**src/rtl/return_stack_pkg.sv**
```systemverilog
// Shared predecode codes, checkpoint record and link-address helper for the return stack.
`ifndef N_PD_BITS
`define N_PD_BITS 3
`endif

package return_stack_pkg;

  localparam int PD_W          = `N_PD_BITS;
  localparam int RS_LG_DEPTH   = 3;

  localparam logic [PD_W-1:0] PD_NONE    = 3'd0;
  localparam logic [PD_W-1:0] PD_CBR     = 3'd1;
  localparam logic [PD_W-1:0] PD_RET     = 3'd2;
  localparam logic [PD_W-1:0] PD_J       = 3'd3;
  localparam logic [PD_W-1:0] PD_JR      = 3'd4;
  localparam logic [PD_W-1:0] PD_JAL     = 3'd5;
  localparam logic [PD_W-1:0] PD_CALL    = 3'd6;
  localparam logic [PD_W-1:0] PD_POPPUSH = 3'd7;

  // Backend-side storage of a return-stack checkpoint.
  typedef struct packed {
    logic [RS_LG_DEPTH-1:0] ptr;
    logic [RS_LG_DEPTH:0]   count;
    logic [63:0]            tos;
  } ckpt_t;

  function automatic logic [63:0] link_addr(input logic [63:0] pc);
    return pc + 64'd4;
  endfunction

endpackage

```
**src/rtl/return_stack.sv**
```systemverilog
// Circular return address stack: pushes links on calls, predicts targets on returns.
// Combinational read and checkpoint outputs; one entry write per cycle; no backpressure.
`ifndef N_PD_BITS
`define N_PD_BITS 3
`endif

module return_stack
  import return_stack_pkg::*;
#(
  parameter int LG_DEPTH = 3
) (
  input  logic                  clk,
  input  logic                  reset,
  input  logic                  fetch_valid,
  input  logic [63:0]           fetch_pc,
  input  logic [`N_PD_BITS-1:0] fetch_pd,
  output logic                  pred_valid,
  output logic [63:0]           pred_target,
  output logic [LG_DEPTH-1:0]   ckpt_ptr,
  output logic [LG_DEPTH:0]     ckpt_count,
  output logic [63:0]           ckpt_tos,
  input  logic                  restore_valid,
  input  logic [LG_DEPTH-1:0]   restore_ptr,
  input  logic [LG_DEPTH:0]     restore_count,
  input  logic [63:0]           restore_tos,
  input  logic                  flush
);

  localparam int DEPTH = 2 ** LG_DEPTH;
  localparam logic [LG_DEPTH:0] FULL = {1'b1, {LG_DEPTH{1'b0}}};

  logic [63:0]         entry [DEPTH];
  logic [LG_DEPTH-1:0] tos_ptr, nxt_ptr;
  logic [LG_DEPTH:0]   count, nxt_count;
  logic                wr_en;
  logic [LG_DEPTH-1:0] wr_idx;
  logic [63:0]         wr_dat;
  logic                empty;

  assign empty       = (count == '0);
  assign pred_target = entry[tos_ptr];
  assign pred_valid  = fetch_valid & ((fetch_pd == PD_RET) | (fetch_pd == PD_POPPUSH)) & ~empty;
  assign ckpt_ptr    = tos_ptr;
  assign ckpt_count  = count;
  assign ckpt_tos    = entry[tos_ptr];

  always_comb begin
    nxt_ptr   = tos_ptr;
    nxt_count = count;
    wr_en     = 1'b0;
    wr_idx    = tos_ptr;
    wr_dat    = link_addr(fetch_pc);
    if (flush) begin
      nxt_ptr   = '0;
      nxt_count = '0;
    end else if (restore_valid) begin
      nxt_ptr   = restore_ptr;
      nxt_count = restore_count;
      wr_en     = 1'b1;
      wr_idx    = restore_ptr;
      wr_dat    = restore_tos;
    end else if (fetch_valid) begin
      // A pop+push on an empty stack degrades to a plain push.
      if ((fetch_pd == PD_JAL) || (fetch_pd == PD_CALL) ||
          ((fetch_pd == PD_POPPUSH) && empty)) begin
        nxt_ptr   = tos_ptr + 1'b1;
        nxt_count = (count == FULL) ? count : count + 1'b1;
        wr_en     = 1'b1;
        wr_idx    = tos_ptr + 1'b1;
      end else if ((fetch_pd == PD_RET) && !empty) begin
        nxt_ptr   = tos_ptr - 1'b1;
        nxt_count = count - 1'b1;
      end else if (fetch_pd == PD_POPPUSH) begin
        wr_en     = 1'b1;
      end
    end
  end

  always_ff @(posedge clk or posedge reset) begin
    if (reset) begin
      tos_ptr <= '0;
      count   <= '0;
      for (int i = 0; i < DEPTH; i++) entry[i] <= '0;
    end else begin
      tos_ptr <= nxt_ptr;
      count   <= nxt_count;
      if (wr_en) entry[wr_idx] <= wr_dat;
    end
  end

endmodule

```
**config.mk**
```make
export PLATFORM = ihp-sg13g2
export DESIGN_NAME = return_stack
export DESIGN_NICKNAME = d
export VERILOG_FILES = /design/src/rtl/return_stack_pkg.sv /design/src/rtl/return_stack.sv
export SDC_FILE = /design/constraint.sdc
export NUM_CORES = 1
export LEC_CHECK = 0
export ABC_AREA = 1
export BUFFER_PORTS_ARGS = -buffer_cell sg13g2_buf_2
export CORE_AREA = 22 22 346 349
export DETAILED_ROUTE_END_ITERATION = 10
export DIE_AREA = 0 0 368 371
export PLACE_DENSITY = 0.76
export RECOVER_POWER = 100
export SLEW_MARGIN = 20
export SYNTH_ARGS = -nofsm -noshare
export SYNTH_HDL_FRONTEND = slang
export SYNTH_SLANG_ARGS = --single-unit
```
**constraint.sdc**
```tcl
create_clock -name clk -period 12.8 [get_ports clk]
set_input_delay 1.28 -clock clk [delete_from_list [all_inputs] [get_ports clk]]
set_output_delay 1.28 -clock clk [all_outputs]
set_load 0.005 [all_outputs]
```
### After elaboration in Yosys (flattened, before gate mapping)

Index checks and enable logic that the tools add are counted.

| cells by class | value |
|---|---|
| $add $sub $neg | 5 |
| $mul | 0 |
| divide/modulo/power cells | 0 |
| $lt $le $gt $ge | 3 |
| eq/ne operators | 6 |
| shift operators | 0 |
| mux-type cells | 29 |
| bitwise operators | 6 |
| reductions and logical operators | 11 |

Operators by type and width:

| kind | count |
|---|---|
| $bwmux W512 | 1 |
| $mux W64 | 5 |
| $bmux W64 S3 | 1 |
| $demux W64 S3 | 1 |
| $add A64 B3 Y64 const B | 1 |
| $mux W3 | 9 |
| $mux W4 | 6 |
| $eq A3 B3 Y1 const B | 3 |
| $ge A4 B4 Y1 const B | 2 |
| $not A3 Y4 | 2 |
| $mux W1 | 6 |
| $add A4 B1 Y4 const B | 1 |
| $eq A4 B4 Y1 const B | 1 |
| $logic_not A4 Y1 | 1 |
| $lt A4 B1 Y1 const B | 1 |
| $ne A4 B4 Y1 const B | 1 |
| $reduce_bool A4 Y1 | 1 |
| $sub A4 B1 Y4 const B | 1 |
| $add A3 B1 Y3 const B | 1 |
| $eq A3 B2 Y1 const B | 1 |
| $logic_and A1 B1 Y1 | 3 |
| $reduce_and A3 Y1 | 1 |
| $reduce_bool A3 Y1 | 1 |
| $sub A3 B1 Y3 const B | 1 |
| 6 further kinds | 8 |

| storage, ports and cells | value |
|---|---|
| register bits | 519 |
| bits in latches | 0 |
| memory bits (writable) | 0 |
| memory bits (read-only) | 0 |
| bits of input ports | 143 |
| output and inout bits | 136 |
| logic and storage cells | 70 |
| memories | 0 |

### Logic depth before layout (Yosys ltp)

Gate-level depths: netlist (run 1).

| logic depth | value |
|---|---|
| depth in word-level cells | 13 |
| gate-level depth with buffers | 20 |
| gate-level depth less buffers | 17 |

### Worst setup path after synthesis (run 1)

No wires, ideal clock.

| timing path | value |
|---|---|
| path type | input port to flip-flop |
| from | input port fetch_pc[4] |
| to | register entry[184] (netlist name) |
| setup time | 0.120 ns |
| arrival time | 3.050 ns |
| data required time | 12.680 ns |
| path slack | 9.630 ns |
| stages on the path | 18 |
| buffers on the path | 4 |
| cells stage by stage | nand3_1 -> nor3_2 -> nand4_1 -> nor3_2 -> buf_8 -> nand4_1 -> nor3_2 -> nand4_1 -> buf_4 -> nor2_2 -> buf_8 -> nand2_1 -> nor2b_1 -> nand2b_1 -> nand3_1 -> buf_8 -> nand3_1 -> nand2_1 |

| on the way | value |
|---|---|
| cells in the longest elaborated chain, start to end | 4 |

RTL lines:

| item | line | RTL |
|---|---|---|
| from (decl) | return_stack.sv:15 | `input logic [63:0] fetch_pc,` |
| $add A64 B3 Y64 (*) | return_stack_pkg.sv:28 | `return pc + 64'd4;` |
| $mux W64 | return_stack.sv:56 | `end else if (restore_valid) begin` |
| $mux W64 (*) | return_stack.sv:53 | `if (flush) begin` |
| $bwmux W512 (*) | return_stack.sv:87 | `if (wr_en) entry[wr_idx] <= wr_dat;` |
| to (signal, indexed assignment) | return_stack.sv:87 |  |
| to (decl) | return_stack.sv:32 | `logic [63:0] entry [DEPTH];` |

Mark *: on every way between the ends. The rest lies on a longest branch, timed or not.
A chain may end at the register's enable or synchronous reset.

### Final worst setup path (run 1)

| timing path | value |
|---|---|
| from | input port fetch_pc[2] |
| to | register entry[50] (netlist name) |

The elaborated chain is that of the path after synthesis.

==> impl_results.md, run 1 <==
* Status: finished, violations left
* Failing checks: max-fanout violations
* Count leader, synth: dfrbpq_1
* Clock skew at 0.008291 ns
* Synth top area share at 0.5439
* Initial antenna violation count at 0
* Die width at 368 um
* Critical path's largest stage delay at 0.49 ns
* HP Class: register to register
* Final period demand of the worst path at 4.535 ns
* Final ANT Viol Nets at 0
* ANT cells at 0
* Top FF cell, synth: dfrbpq_1
* Fin crit share at 0.3543
* Worst slack at placement at 8.583 ns
* Finished Core Util at 0.5045
* Wire per inst at 34.42 um
* Root buf cell: buf_16
* Detailed-route via count at 22577
* Relative slew slack at 0.7031
* Gpl congestion at 0.5246
* CTS tree: done
* Cell family with most CP delay: simple AND/OR/NAND/NOR gates
* Pin count of the biggest net entering global routing at 17
* Sequential element share of the synthesized area at 0.5439
* Cell area after synthesis at about 0.047 sq mm
* Average vias per placed instance at 6.900
* Clk pin slew, worst setup/hold paths at 0.02 ns
* CP max-delay cell: nand3_1
* Worst Setup End Kind: register
* Crit path DAT at between 4 and 5 ns
* Cells after DPL at 3174
* Yosys cell types at 30
* Final Hold Viols at 0
* Maxcap violations at 0
* Pleak at approximately 3.6 uW
* Most frequent cells after synthesis: 519 x dfrbpq_1, 408 x nand2_1, 369 x a21oi_1, 331 x nor2_1, 259 x buf_1
* Setup CP Type: input port to register
* Clock Latency Late Sink at 0.32 ns
* Mapped Nets at 3038
* Router iterations before antenna repair at 5
* Syn-to-layout area delta at 13.48%
* RSZ-0062 raised after global routing: false
* CTS Sinks at 519
* Tap Cells at 0
* First-pass GRT wire length at between 150000 and 200000 um
* DRC Markers at 0
* Worst-case clock buffer depth at 3
* Filler cells at 5796
* Cell Count, Final, Fillers Out at 3272
* TritonCTS Buffers at 82
* Synth area leader: dfrbpq_1
* Worst path bufs/invs at 1
* GRT Util Overall at 0.1051
* H-Tree Depth at 4
* CTS resizes at 0
* Synth area leaders: dfrbpq_1 54%, a21oi_1 7.2%, nand2_1 6.3%
* Initial Utilization at 0.4446
* CORE AREA at ~0.11 sq mm
* Final setup margin at 8.265 ns
* Crit-path cells: buf_1 > nand3_1 > nor3_1 > nand4_1 > nor3_1 > nand4_1 > nor3_1 > nand4_1 > nor2_1 > nand3_1 > nand2_1 > nand3_1 > nand3_1 > o21ai_1
* Post-route setup TNS at 0 ns
* Mapped Cells at 2895
* Drt initial violations at 1499
* Total grt overflow at 0
* Final net count at 3401
* I/O pins at 279
* Worst IR drop on VDD at 1776 uV
* YS warnings at 1
* Most numerous cell on the critical path: nand3_1
* Number of global-route vias before repair at roughly 22000
* Final-report max-slew violation count at 0
* Power per cell area at 112.6 mW/mm^2
* Total wire length at between 100000 and 150000 um
* Worst-Margin Slew at 0.7444 ns
* Die height at 371 um
* Post-Syn Area per Cell at 16.15 sq um
* Die ar. at 0.1365 sq mm
* Max-fanout violation count at 1
* Achievable frequency at between 0.2 and 0.25 GHz
* FP Rows at 86
* CP max FO at 8
* Final-report setup violation count at 0
* Share of layout cells above drive strength 1 at 0.07549
* Setup bufs post-CTS at 0
* Worst Path Required at 12.99 ns
* Synthesized flop and latch total at 519
* HPWL Detailed at 85670 um
* Number of port buffers at 278
* Element type at the critical path start: input port
* CTS hold repair buffers at 0
## through the flow
step / area, sq um / total power, uW / hold slack, ns
after floorplan: 46750 / 4063 / 0.2658
after global placement: 48970 / 4346 / 0.2782
after detailed placement: 48970 / 4395 / 0.2821
after CTS: 53380 / 6010 / 0.2899
after global routing: 53050 / 6193 / 0.3005
final: 53050 / 5973 / 0.2891
## flip-flops by register name (all words and copies together), names as in the netlist
name and flops:
ckpt_count 4, ckpt_ptr 3, entry 512
## kinds of logic after synthesis
| kind of cell | share of synthesized area |
|---|---|
| AND/OR/NAND/NOR | 0.1767 |
| buffers and inverters | 0.07933 |
| AO/OA/AOI/OAI | 0.1561 |
| XOR/XNOR | 0.007452 |
| multiplexers | 0.03648 |
| flip-flops | 0.5439 |
## routing by layer
metal	vias to the layer above	part of all wire	track usage	wire length [um]
Metal1	10935	-	-	-
Metal2	10785	0.52	0.2729	59060
Metal3	853	0.42	0.1552	46810
Metal4	4	0.060	0.005570	6724
Metal5	-	0.000098	0	11
## worst reg2reg max path, stage by stage (launching register included)
cell and delay [ns]:
dfrbpq_1 0.22, nor3_1 0.19, a21oi_1 0.12, nand2_1 0.07, nand2_1 0.15, nor2_1 0.11
inv_1 0.07, nand2_1 0.07, nand3_1 0.08, a22oi_1 0.14, inv_1 0.08, nor2_1 0.09
nand2_1 0.35, inv_1 0.33, buf_1 0.20, buf_1 0.19, buf_1 0.22, buf_1 0.22
nand3_1 0.12, o21ai_1 0.06
## placed cells by master, fill, tap and decap left out, drive strengths merged
cell and instances:
buf 718, dfrbpq 519, nand2 408, a21oi 369, nor2 333, inv 168, nand3 146, a22oi 135
a221oi 98, o21ai 95, mux2 94, nor3 37, nor2b 34, nand4 22, nand2b 19, xnor2 17
a21o 16, and2 13, and3 10, nor4 7, xor2 7, and4 5, nand3b 2
## cell type report
cell class | instances | area, sq um | area share
timing repair buffer | 621 | 4779 | 0.09008
multi-input combinational | 1867 | 17540 | 0.3305
inverter | 167 | 909.0 | 0.01713
clock buffer | 97 | 4400 | 0.08293
clock inverter | 1 | 5.443 | 0.0001026
sequential | 519 | 25430 | 0.4792
## where the power goes
part	total [uW]	internal (uW)	switching, uW
clock	1620	1100	514
combinational	961	418	543
sequential	3400	3160	239
total	5970	4670	1300
## worst paths after layout
path / from / endpoint / slack [ns] / cells after the start
max: fetch_pc[2] / entry[50]$_DFFE_PP0P_ / 8.26 / 14
min: entry[193]$_DFFE_PP0P_ / entry[193]$_DFFE_PP0P_ / 0.29 / 2
max reg2reg: ckpt_count[0]$_DFFE_PP0P_ / entry[178]$_DFFE_PP0P_ / 9.58 / 19
min reg2reg: entry[193]$_DFFE_PP0P_ / entry[193]$_DFFE_PP0P_ / 0.29 / 2
max in group asynchronous: reset / entry[267]$_DFFE_PP0P_ / 9.30 / 11
min in group asynchronous: reset / entry[224]$_DFFE_PP0P_ / 1.29 / 2
Power figures use the tool's default switching activity.
==> run 2, diff against run 1 <==
- clock period: 12.8 -> 4.35 ns (I/O delays scaled with it)
==> run 2 against run 1 <==
The flow still finishes with violations (max-fanout violations). Cell area is essentially flat. Power rose to 2.9 times the previous value. Sequential cell count unchanged. Sequential share of layout area hardly changed. Via count up 1.1%. Die area is the same. Non-clock buffer count is 2 higher. Combinational power rose to 3.0 times the previous value. First-iteration DRC count is 7.4% higher. Critical endpoint is now entry[177]$_DFFE_PP0P_. Largest power group unchanged.
==> impl_results.md, run 2 (synthesis results as in run 1) <==
* Status: finished, violations left
* Failing checks: max-fanout violations
* Final net count at 3403 (+0.059%)
* First-pass GRT wire length at 169700 um (+0.58%)
* HPWL Detailed at 85550 um (-0.14%)
* I/O pins at 279 (unchanged)
* Total grt overflow at 0 (unchanged)
* Final ANT Viol Nets at 0 (unchanged)
* Setup bufs post-CTS at 0 (unchanged)
* CP max-delay cell: nand4_1
* CTS resizes at 0 (unchanged)
* Final Hold Viols at 0 (unchanged)
* Power per cell area at 331.2 mW/mm^2 (+190%)
* Critical path's largest stage delay at 0.46 ns (-0.03 ns)
* FP Rows at 86 (unchanged)
* Post-DP Area at 0.04900 sq mm (about the same)
* Maxcap violations at 0 (unchanged)
* Detailed-route via count at 22829 (+1.1%)
* Most common cell after layout, fill and taps aside: dfrbpq_1
* DR WL Metal3 at 47320 um (+1.1%)
* Final period demand of the worst path at 3.479 ns
* Crit path DAT at 3.66 ns (-1.07 ns)
* Wire per inst at 34.68 um (+0.78%)
* Worst Setup End Kind: register
* Clock Latency Late Sink at 0.33 ns (about the same)
* Root buf cell: buf_16
* Hold Crit Depth at 2 (unchanged)
* CTS tree: done
* Most numerous cell on the critical path: nor3_1
* Final setup margin at 0.8710 ns (-7.394 ns)
* Max-fanout violation count at 1 (unchanged)
* Post-route setup TNS at 0 ns (unchanged)
* Die ar. at 0.1365 sq mm (unchanged)
* Number of port buffers at 278 (unchanged)
* Relative slew slack at 0.7198 (+0.01668)
* DRC Markers at 0 (unchanged)
* Worst Path Required at 4.53 ns (-8.46 ns)
* Cell Count, Final, Fillers Out at 3274 (+0.061%)
* Crit-path cells: buf_1 > nand3_1 > nor3_1 > nand4_1 > nor3_1 > nand4_1 > nor3_1 > nand4_1 > nor3_1 > nor2_1 > o21ai_1 > nand3_1 > o21ai_1
* Pleak at 3.599 uW (-0.36%)
* Clk pin slew, worst setup/hold paths at 0.02 ns (about the same)
* Post-route cell area at 0.05308 sq mm (about the same)
* Worst-Margin Slew at 0.7025 ns (-0.04182 ns)
* Die width at 368 um (unchanged)
* Final-report max-slew violation count at 0 (unchanged)
* Critical R2R Capture: entry[381]$_DFFE_PP0P_
* CTS hold repair buffers at 0 (unchanged)
* Most flop-heavy register: entry
* CP max FO at 8 (unchanged)
* Average vias per placed instance at 6.973 (+1.1%)
* Die height at 371 um (unchanged)
* Router iterations before antenna repair at 5 (unchanged)
* TritonCTS Buffers at 82 (unchanged)
* Hold Path Origin: entry[144]$_DFFE_PP0P_
* Initial Utilization at 0.4446 (unchanged)
* CTS Sinks at 519 (unchanged)
* Cells after DPL at 3176 (+0.063%)
* H-Tree Depth at 4 (unchanged)
* Worst-case clock buffer depth at 3 (unchanged)
* Initial antenna violation count at 0 (unchanged)
* Worst slack at placement at 0.9746 ns (-7.608 ns)
* Final-report setup violation count at 0 (unchanged)
* Gpl congestion at 0.5175 (-1.4%)
* RSZ-0062 raised after global routing: false
* Hold endpoint: entry[144]$_DFFE_PP0P_
* Element type at the critical path start: input port
* Worst Setup SP: fetch_pc[3]
* Max reg flops at 512 (unchanged)
* Clock skew at 0.01054 ns (+0.002254 ns)
* Syn-to-layout area delta at 13.54% (about the same)
* Drt initial violations at 1610 (+7.4%)
* Share of layout cells above drive strength 1 at 0.07697 (+0.001481)
* ANT cells at 0 (unchanged)
* HP Class: register to register
* CORE AREA at 0.1052 sq mm (unchanged)
* Commonest non-fill, non-tap cells in the layout: 519 x dfrbpq_1, 469 x buf_1, 408 x nand2_1
* Fin crit share at 0.7998
* Worst Reg-to-Reg Cells at 21 (+2)
* Worst reg2reg startpoint: ckpt_count[0]$_DFFE_PP0P_
* GRT Util Overall at 0.1059 (+0.0008170)
* Tap Cells at 0 (unchanged)
* Setup CP Type: input port to register
* Total wire length at 113600 um (+0.84%)
* Pin count of the biggest net entering global routing at 17 (unchanged)
* Achievable frequency at 0.2874 GHz
* Number of global-route vias before repair at 22364 (+0.55%)
* Wl on Metal2 at 59630 um (+0.96%)
* R2R Setup Slk at 1.16 ns (-8.42 ns)
* WL Metal4 at 6473 um (-3.7%)
* Worst IR drop on VDD at 6480 uV (+260%)
## run 2: cell types whose count changed in the layout (fill, tap and decap cells not counted)
cell / change
buf_1: -2
buf_2: +4
nor3_2: +1
nor3_1: -1
## run 2: per-stage QoR
stage	total power (uW)	util	hold slack [ns]
floorplan	11750	-	0.2658
global placement	12790	0.4659	0.2756
detailed placement	12920	0.4659	0.2795
CTS	17680	0.5078	0.2868
global route	18230	0.5047	0.2952
finish	17580	0.5047	0.2872
## run 2: critical path: cells and delay by family
family	cells	cell delay, ns
simple gates	10	2.65
compound gates	2	0.49
buf+inv	1	0.08
## run 2: layout make-up
class	count	area, sq um
Multi-Input combinational cell	1867	17540
Clock buffer	97	4400
Inverter	167	909.0
Sequential cell	519	25430
Clock inverter	1	5.443
Timing Repair Buffer	623	4801
Fill cell	5848	52090
## run 2: worst max path at each step
| stage | depth (start not counted) | slack [ns] | end |
|---|---|---|---|
| after floorplan | 1 | 1.48 | ckpt_count[0]$_DFFE_PP0P_ |
| after global placement | 13 | 1.00 | entry[113]$_DFFE_PP0P_ |
| after detailed placement | 13 | 0.97 | entry[177]$_DFFE_PP0P_ |
| after CTS | 11 | 1.18 | pred_target[43] |
| after global routing | 13 | 0.57 | entry[497]$_DFFE_PP0P_ |
| final | 13 | 0.87 | entry[177]$_DFFE_PP0P_ |
## run 2: routing by layer
metal,GRT usage,up-vias,part of all wire
Metal3,0.1587,909,0.42
Metal2,0.2733,10980,0.53
Metal4,0.004356,14,0.057
Metal1,-,10926,-
Metal5,0,-,0.0012
## run 2: power by group
part	switching (uW)	internal, uW
clock network	1520	3230
logic	1610	1230
registers	705	9290
